--- src/rtl/conv_frame_sequencer.sv ---
// Frame-level controller for the CONV_2D datapath: streams the input frame in raster
// order, aligns valid_in to the RAM read latency and tracks conv outputs until done.
module conv_frame_sequencer #(
    parameter int IMG_Width  = 24,
    parameter int IMG_Height = 24,
    parameter int Kernel     = 3,
    parameter int Stride     = 1,
    parameter int ADDR_W     = 10,
    parameter int CNT_W      = 16,
    parameter int TIMEOUT    = 1024
) (
    input  logic              clk,
    input  logic              rst,
    input  logic              start,
    input  logic              abort,
    output logic              rd_en,
    output logic [ADDR_W-1:0] rd_addr,
    output logic              conv_valid_in,
    input  logic              conv_valid_out,
    output logic              busy,
    output logic              done,
    output logic              err_timeout,
    output logic              err_extra,
    output logic [CNT_W-1:0]  out_count
);

    localparam int OUT_W   = (IMG_Width - Kernel) / Stride + 1;
    localparam int OUT_H   = (IMG_Height - Kernel) / Stride + 1;
    localparam int EXP_INT = OUT_W * OUT_H;
    localparam int COL_W   = (IMG_Width > 1) ? $clog2(IMG_Width) : 1;
    localparam int ROW_W   = (IMG_Height > 1) ? $clog2(IMG_Height) : 1;
    localparam int IDLE_W  = $clog2(TIMEOUT + 1);

    localparam logic [CNT_W-1:0]  EXP        = CNT_W'(EXP_INT);
    localparam logic [COL_W-1:0]  COL_LAST   = COL_W'(IMG_Width - 1);
    localparam logic [ROW_W-1:0]  ROW_LAST   = ROW_W'(IMG_Height - 1);
    localparam logic [IDLE_W-1:0] IDLE_LIMIT = IDLE_W'(TIMEOUT);

    localparam logic [1:0] S_IDLE  = 2'd0;
    localparam logic [1:0] S_FEED  = 2'd1;
    localparam logic [1:0] S_DRAIN = 2'd2;
    localparam logic [1:0] S_DONE  = 2'd3;

    logic [1:0]        state;
    logic [1:0]        state_d;
    logic [COL_W-1:0]  col;
    logic [ROW_W-1:0]  row;
    logic [ADDR_W-1:0] addr_q;
    logic [IDLE_W-1:0] idle_cnt;
    logic              frame_done;

    logic accept_start;
    logic in_frame;
    logic abort_hit;
    logic last_pix;
    logic counting;
    logic at_exp;
    logic count_inc;
    logic complete;
    logic idle_hit;
    logic timeout_fire;
    logic extra_hit;

    assign accept_start = (state == S_IDLE) && start;
    assign in_frame     = (state == S_FEED) || (state == S_DRAIN);
    assign abort_hit    = in_frame && abort;
    assign last_pix     = (col == COL_LAST) && (row == ROW_LAST);

    // A pulse that finds the counter already full is an overrun, never a count.
    assign counting  = in_frame && conv_valid_out;
    assign at_exp    = (out_count == EXP);
    assign count_inc = counting && !at_exp;
    assign complete  = at_exp || (count_inc && (out_count == EXP - 1'b1));

    assign idle_hit     = !conv_valid_out && (idle_cnt == IDLE_LIMIT - 1'b1);
    assign timeout_fire = (state == S_DRAIN) && !abort && !complete && idle_hit;

    assign extra_hit = conv_valid_out &&
                       ((counting && at_exp) ||
                        (state == S_DONE) ||
                        ((state == S_IDLE) && frame_done));

    // NOTE: every output of a combinational block gets a default first, so no path can infer a latch.
    always_comb begin
        state_d = state;
        case (state)
            S_IDLE:  if (start) state_d = S_FEED;
            S_FEED: begin
                if (abort)         state_d = S_IDLE;
                else if (last_pix) state_d = S_DRAIN;
            end
            S_DRAIN: begin
                if (abort)                    state_d = S_IDLE;
                else if (complete || idle_hit) state_d = S_DONE;
            end
            S_DONE:  state_d = S_IDLE;
            default: state_d = S_IDLE;
        endcase
    end

    // NOTE: all state uses non-blocking assignments so every register samples pre-edge values.
    always_ff @(posedge clk) begin
        if (rst) begin
            state         <= S_IDLE;
            col           <= '0;
            row           <= '0;
            addr_q        <= '0;
            idle_cnt      <= '0;
            conv_valid_in <= 1'b0;
            out_count     <= '0;
            err_timeout   <= 1'b0;
            err_extra     <= 1'b0;
            frame_done    <= 1'b0;
        end else begin
            state         <= state_d;
            conv_valid_in <= rd_en;

            // Address counters only run inside FEED; anywhere else they sit at pixel 0.
            if ((state == S_FEED) && !abort && !last_pix) begin
                addr_q <= addr_q + 1'b1;
                if (col == COL_LAST) begin
                    col <= '0;
                    row <= row + 1'b1;
                end else begin
                    col <= col + 1'b1;
                end
            end else begin
                col    <= '0;
                row    <= '0;
                addr_q <= '0;
            end

            if ((state == S_DRAIN) && !conv_valid_out) idle_cnt <= idle_cnt + 1'b1;
            else                                       idle_cnt <= '0;

            if (accept_start)   out_count <= '0;
            else if (count_inc) out_count <= out_count + 1'b1;

            if (accept_start)      err_timeout <= 1'b0;
            else if (timeout_fire) err_timeout <= 1'b1;

            if (accept_start)   err_extra <= 1'b0;
            else if (extra_hit) err_extra <= 1'b1;

            // Late outputs only count as overruns once a frame has actually completed.
            if (state == S_DONE)                 frame_done <= 1'b1;
            else if (accept_start || abort_hit) frame_done <= 1'b0;
        end
    end

    assign rd_en   = (state == S_FEED);
    assign rd_addr = addr_q;
    assign busy    = in_frame;
    assign done    = (state == S_DONE);

endmodule
--- config.mk ---
export PLATFORM = asap7
export DESIGN_NAME = conv_frame_sequencer
export DESIGN_NICKNAME = d
export VERILOG_FILES = /design/src/rtl/conv_frame_sequencer.sv
export SDC_FILE = /design/constraint.sdc
export NUM_CORES = 1
export LEC_CHECK = 0
export CAP_MARGIN = 20
export CORE_MARGIN = 1
export CORE_UTILIZATION = 40
export CORNER = TC
export DETAILED_ROUTE_END_ITERATION = 6
export DONT_BUFFER_PORTS = 1
export GPL_ROUTABILITY_DRIVEN = 1
export PLACE_DENSITY = 0.67
export SLEW_MARGIN = 20
export SYNTH_ARGS = -nofsm -noshare
export SYNTH_HDL_FRONTEND = slang
export SYNTH_SLANG_ARGS = --single-unit
--- constraint.sdc ---
# times in ps, capacitances in fF
create_clock -name clk -period 300 [get_ports clk]
set_input_delay 0 -clock clk [delete_from_list [all_inputs] [get_ports clk]]
set_output_delay 0 -clock clk [all_outputs]
set_load 10 [all_outputs]
==> results of run 1 <==
-- report_power, final --
part	switching, mW	internal, mW	total (mW)
combinational	0.0214	0.0142	0.0357
sequential	0.00158	0.210	0.211
clock	0.0675	0.0862	0.154
total	0.0905	0.310	0.401
-- final cells by class --
class | count | share of cell area
multi-input cells | 170 | 0.414
well taps | 68 | 0.0479
repair buffers | 46 | 0.0920
clock buffers | 8 | 0.0317
flip-flops and latches | 53 | 0.374
inverters | 39 | 0.0412
-- routing by layer --
metal  track usage  vias to the layer above
M1               -                      982
M2           0.121                     1234
M3           0.112                       81
M4          0.0262                       22
M5          0.0212                        0
M6               0                        0
M7               0                        -
-- synth_stat cells --
cell / n
OAI21x1: 9
AND3x1: 32
AO21x1: 1
AND5x1: 3
AND3x2: 1
INVx1: 39
AND2x2: 19
OR2x2: 8
AOI21x1: 2
OA211x2: 5
BUFx2: 5
OR5x1: 6
BUFx3: 2
NOR3x1: 1
XNOR2x1: 3
OR3x1: 23
OAI22x1: 1
OR4x1: 9
AND4x1: 3
OA21x2: 4
DFFHQNx1: 53
NOR2x1: 5
NAND2x1: 23
BUFx6f: 2
XNOR2x2: 7
XOR2x2: 5
-- critical path, cell delays in order (launching register included) --
cell,delay [ps]
DFFHQNx1,68
XNOR2x1,32
OR5x1,63
BUFx6f,29
OR4x1,44
OAI21x1,15
AND3x1,25
-- sequential cells by signal (all words and copies together) (netlist names) --
register and flops:
idle_cnt 11, out_count 16, state 2, err_timeout 1, rd_addr 10, frame_done 1, col 5, err_extra 1
conv_valid_in 1, row 5
-- metrics by stage --
| step | power (mW) | hold WS [ps] |
|---|---|---|
| finish | 0.401 | 5.82 |
| global route | 0.410 | 4.36 |
| CTS | 0.403 | 3.40 |
| global placement | 0.251 | 17.0 |
| detailed placement | 0.251 | 16.8 |
| floorplan | 0.247 | 12.7 |
-- kinds of logic after synthesis --
group	synth area share
xor gates and xnor gates	0.0698
AOI/OAI and AO/OA	0.0714
DFF	0.440
and+or+nand+nor	0.346
buffers and inverters	0.0723
-- path summary, 6_finish.rpt --
path / end / start / slack (ps)
worst max-delay path: out_count[15] / state[0] / 11
worst min-delay path: state[1] / abort / 6
worst max register to register: out_count[15] / state[0] / 11
worst min register to register: row[2] / row[2] / 64
-- repair_timing --
action / 4_1_cts / 5_1_grt
hold buffers: 19 / 0
hold endpoints to repair: 33 / 0
setup buffers: 0 / 0
==> results.yml, run 1 <==
status:
  status: "finished clean"
finish:
  layout_commonest_cell: "DFFHQNx1"
  layout_common_cells: "DFFHQNx1 (53), INVx1 (39), AND3x1 (32)"
  n_antenna_cell: 0
  drive_gt1_frac: 0.326
  area_growth_pct: 17.9
  final_core_util: 0.482
  layoutNonFillerInstCount: 384
  postLayoutCellArea_um2: 41.4
  nFillCells: 435
  regArea_um2: 15.5
  nets: 320
  multi_input_area_um2: 17.1
yosys:
  yosysWarnings: 1
  syn_area_per_cell_um2: 0.130
  yosysTopAreaCell: "DFFHQNx1"
  yosys-top-cells-area: "DFFHQNx1 (44%), AND3x1 (8.0%), NAND2x1 (5.7%)"
  synth-seq-cells: 53
  ys_seq_area_frac: 0.440
  netlist_instances: 271
  synth_top_area_frac: 0.440
  synth_nets: 276
  syn_area_um2: 35.1
  synth.distinct_cells: 26
drt:
  wl_m4_um: 43
  vias: 2319
  drt-m2-wl_um: 232
  drtAntennaViolNets: 0
  dr.max_layer_used: "M5"
  wl_um: 570
  drtIter0Drc: 51
  avgViaCountPerCell: 6.04
  routedWlPerCell_um: 1.48
  route.m3.wl_um: 271
  firstDrtPassIters: 3
  drc_errors: 0
timing:
  final_max_slew_viol_count: 0
  fmax_ghz: 3.46
  rsz0062_at_grt: "no"
  clock-skew-final_ps: 6.99
  fin_ws_ps: 10.7
  period_needed_ps: 289
  final_hold_viol_count: 0
  tightestPinTransition_ps: 112
  slew_headroom: 0.649
  fin_crit_sh: 0.964
  setup_viol: 0
  fin_setup_tns_ps: 0
pwr:
  power.static_leakage_nw: 40.1
  power_density_nw_per_um2: 9680
  ir_drop_mv: 2.85
global_route:
  grt.total_usage: 0.0573
  grt_max_degree: 21
  overflow: 0
  grt_pass1_wl_um: 955
  first_global_vias: 2237
critical_path:
  critPathKind: "reg -> reg"
  cp_data_arrival_time_ps: 335
  required_ps: 346
  end_kind: "flop"
  rr_worst_depth: 6
  cp-start-kind: "flop"
  crit_fanout: 8
clock_tree:
  numCtsBuffers: 5
  post_cts_resized: 0
  clock_latency_ps: 60
  cts_max_level: 2
  cts_tree: "done"
  clock-sinks: 53
  max-clock-path-buffers: 2
  clkTransAtPathRegs_ps: 49
  root_buffer: "BUFx2"
floorplanning:
  initial_core_util: 0.409
  num_rows: 34
  ios: 37
  dieArea_um2: 129
  core_area_um2: 85.8
  die_w_um: 11.4
  die_height_um: 11.4
placed_design:
  dp_cells: 357
  placed_area_um2: 38.7
  place_ws_ps: 15.2
  port_buffers: 0
  dp_hpwl_um: 418
  gp_congestion: 0.496
worst_hold_path:
  hold_depth: 5
  hold_path.class: "in -> reg"
run:
  max-cap-violations: 0
(Power assumes the default switching activity.)
==> run 2: changes to the inputs <==
--- a/config.mk
+++ b/config.mk
@@ -5,6 +5,7 @@
 export SDC_FILE = /design/constraint.sdc
 export NUM_CORES = 1
 export LEC_CHECK = 0
+export ABC_AREA = 1
 export CAP_MARGIN = 20
 export CORE_MARGIN = 1
 export CORE_UTILIZATION = 40
==> constraint.sdc (replaced) <==
# times in ps, capacitances in fF
create_clock -name clk -period 330 [get_ports clk]
set_input_delay 0 -clock clk [delete_from_list [all_inputs] [get_ports clk]]
set_output_delay 0 -clock clk [all_outputs]
set_load 10 [all_outputs]
==> run 2 against run 1 <==
Compared with the run above:
- via count increased by 8.6%
- global-route usage decreased by 0.39 points
- area after synthesis increased by 15%
- register-to-register slack improved by 22 ps
- combinational power increased by 96%
- hold slack improved by 0.091 ps
- largest cell class unchanged
- largest power group unchanged
==> results.yml, run 2 <==
yosys:
  synth-seq-cells: 53
  synth_top_area_frac: 0.384
  synth.distinct_cells: 31
  ys_seq_area_frac: 0.384
  synth_common_cells: "DFFHQNx1 (53), INVx1 (51), NAND2x1 (39), NOR2x1 (39), AND3x1 (29)"
  yosys-top-cells-area: "DFFHQNx1 (38%), NAND2x1 (8.5%), NOR2x1 (8.5%)"
  syn_area_per_cell_um2: 0.122
  netlist_instances: 331
  yosysTopAreaCell: "DFFHQNx1"
  async_reset_ff_frac: 0
  yosysWarnings: 1
  synth_nets: 336
  synth.most_common_cell: "DFFHQNx1"
  dominantRegCellSynth: "DFFHQNx1"
  syn_area_um2: 40.3
placed_design:
  port_buffers: 0
  place_ws_ps: 39.8
  dp_hpwl_um: 484
  gp_congestion: 0.510
critical_path:
  slowest_stage: "DFFHQNx1"
  critPathKind: "reg -> reg"
  path_common_cell: "NOR2x1"
  required_ps: 378
  crit_chain: "INVx2 > NAND2x1 > NOR2x1 > NAND2x2 > OAI21x1 > BUFx3 > NOR3x2 > AO21x1 > NOR2x1"
  end_kind: "flop"
  crit_fanout: 10
  cp-start-kind: "flop"
  cp_data_arrival_time_ps: 346
  max_stage_delay_ps: 64
timing:
  setup_viol: 0
  final_hold_viol_count: 0
  final_max_slew_viol_count: 0
  fin_setup_tns_ps: 0
  fmax_ghz: 3.36
  fin_crit_sh: 0.901
  clock-skew-final_ps: 7.59
  tightestPinTransition_ps: 127
  slew_headroom: 0.604
  period_needed_ps: 297
  fin_ws_ps: 32.5
  rsz0062_at_grt: "no"
drt:
  avgViaCountPerCell: 5.78
  drtAntennaViolNets: 0
  firstDrtPassIters: 2
  route.m3.wl_um: 312
  wl_m4_um: 37
  dr.max_layer_used: "M5"
  routedWlPerCell_um: 1.43
  vias: 2519
  drtIter0Drc: 44
  drt-m2-wl_um: 253
  drc_errors: 0
  wl_um: 623
floorplanning:
  die_w_um: 12.0
  initial_core_util: 0.415
  ios: 37
  core_area_um2: 97.1
  dieArea_um2: 145
  num_rows: 36
  die_height_um: 12.0
finish:
  n_antenna_cell: 0
  layout_commonest_cell: "DFFHQNx1"
  multi_input_area_um2: 21.1
  largest_reg_flops: 16
  area_growth_pct: 12.8
  nFillCells: 500
  regArea_um2: 15.5
  layout_common_cells: "DFFHQNx1 (53), INVx1 (51), NOR2x1 (39), NAND2x1 (39), AND3x1 (29)"
  drive_gt1_frac: 0.266
  top_register: "out_count"
  nets: 368
clock_tree:
  post_cts_resized: 0
  max-clock-path-buffers: 2
  numCtsBuffers: 5
  clkTransAtPathRegs_ps: 54
  clock_latency_ps: 62
  clock-sinks: 53
  cts_setup_buffers: 0
  root_buffer: "BUFx2"
  cts_max_level: 2
  cts_tree: "done"
pwr:
  internal_power_uw: 267
  pwr-share-clk: 0.305
  power_density_nw_per_um2: 8560
  switching_share: 0.313
  p_switching_uw: 122
  ir_drop_mv: 2.69
  power.static_leakage_nw: 39.4
  seqPwrFrac: 0.515
  comb_power_share: 0.180
global_route:
  grt.total_usage: 0.0534
  grt_max_degree: 19
  first_global_vias: 2462
  overflow: 0
  grt_pass1_wl_um: 1050
status:
  status: "finished clean"
run:
  max-cap-violations: 0
worst_hold_path:
  hold_path.class: "in -> reg"
-- run 2: what timing repair did --
item                                    in CTS  in global routing
hold buffers                                20                  0
endpoints found under the setup margin       0                  0
endpoints found under the hold margin       53                  0
-- run 2: per-layer routing --
metal	track usage	vias to the layer above
M6	0	0
M2	0.113	1326
M1	-	1093
M4	0.0201	26
M5	0.0140	0
M7	0	-
M3	0.112	74
-- run 2: logic make-up (layout without fill, tap and decap cells) --
kind of cell	Yosys count	in the layout	synth area share
AOI/OAI and AO/OA	50	50	0.135
xor gates and xnor gates	5	5	0.0199
buffers and inverters	71	104	0.0916
DFF	53	53	0.384
and+or+nand+nor	152	152	0.369
-- run 2: path summary, 6_finish.rpt --
path                     start            end  slack (ps)  cells past startpoint
setup / recovery  out_count[5]  out_count[13]          33                      9
setup reg to reg  out_count[5]  out_count[13]          33                      9
hold / removal           start  out_count[15]           6                      5
hold reg to reg    idle_cnt[8]    idle_cnt[8]          53                      1
-- run 2: layout make-up --
| cell class | count | share of cell area |
|---|---|---|
| clock buffers | 6 | 0.0177 |
| clock inverters | 2 | 0.00931 |
| inverters | 65 | 0.0681 |
| multi-input cells | 207 | 0.465 |
| flip-flops and latches | 53 | 0.340 |
| well taps | 72 | 0.0462 |
| repair buffers | 31 | 0.0533 |
-- run 2: power by group through the flow --
stage,combinational [mW],clock (mW),sequential [mW]
finish,0.0701,0.118,0.200
global route,0.0732,0.125,0.201
CTS,0.0705,0.121,0.200
detailed placement,0.0629,0,0.209
global placement,0.0628,0,0.209
floorplan,0.0597,0,0.209
-- run 2: through the flow --
stage                     utilization  hold WS [ps]  total power [mW]  cells  cell area (um^2)
final                           0.468          5.91             0.389    436              45.4
after global routing            0.468          5.11             0.399    436              45.4
after CTS                       0.468          4.68             0.391    436              45.4
after detailed placement        0.440         -3.26             0.272    408              42.7
after global placement          0.440         -3.37             0.272    408              42.7
after floorplan                     -          19.8             0.268    331              40.3
-- run 2: critical path: cells and delay by family (launching register included) --
kind	cells	cell delay, ps
buffers and inverters	2	72
and+or+nand+nor	5	93
DFF	1	64
AOI/OAI and AO/OA	2	52
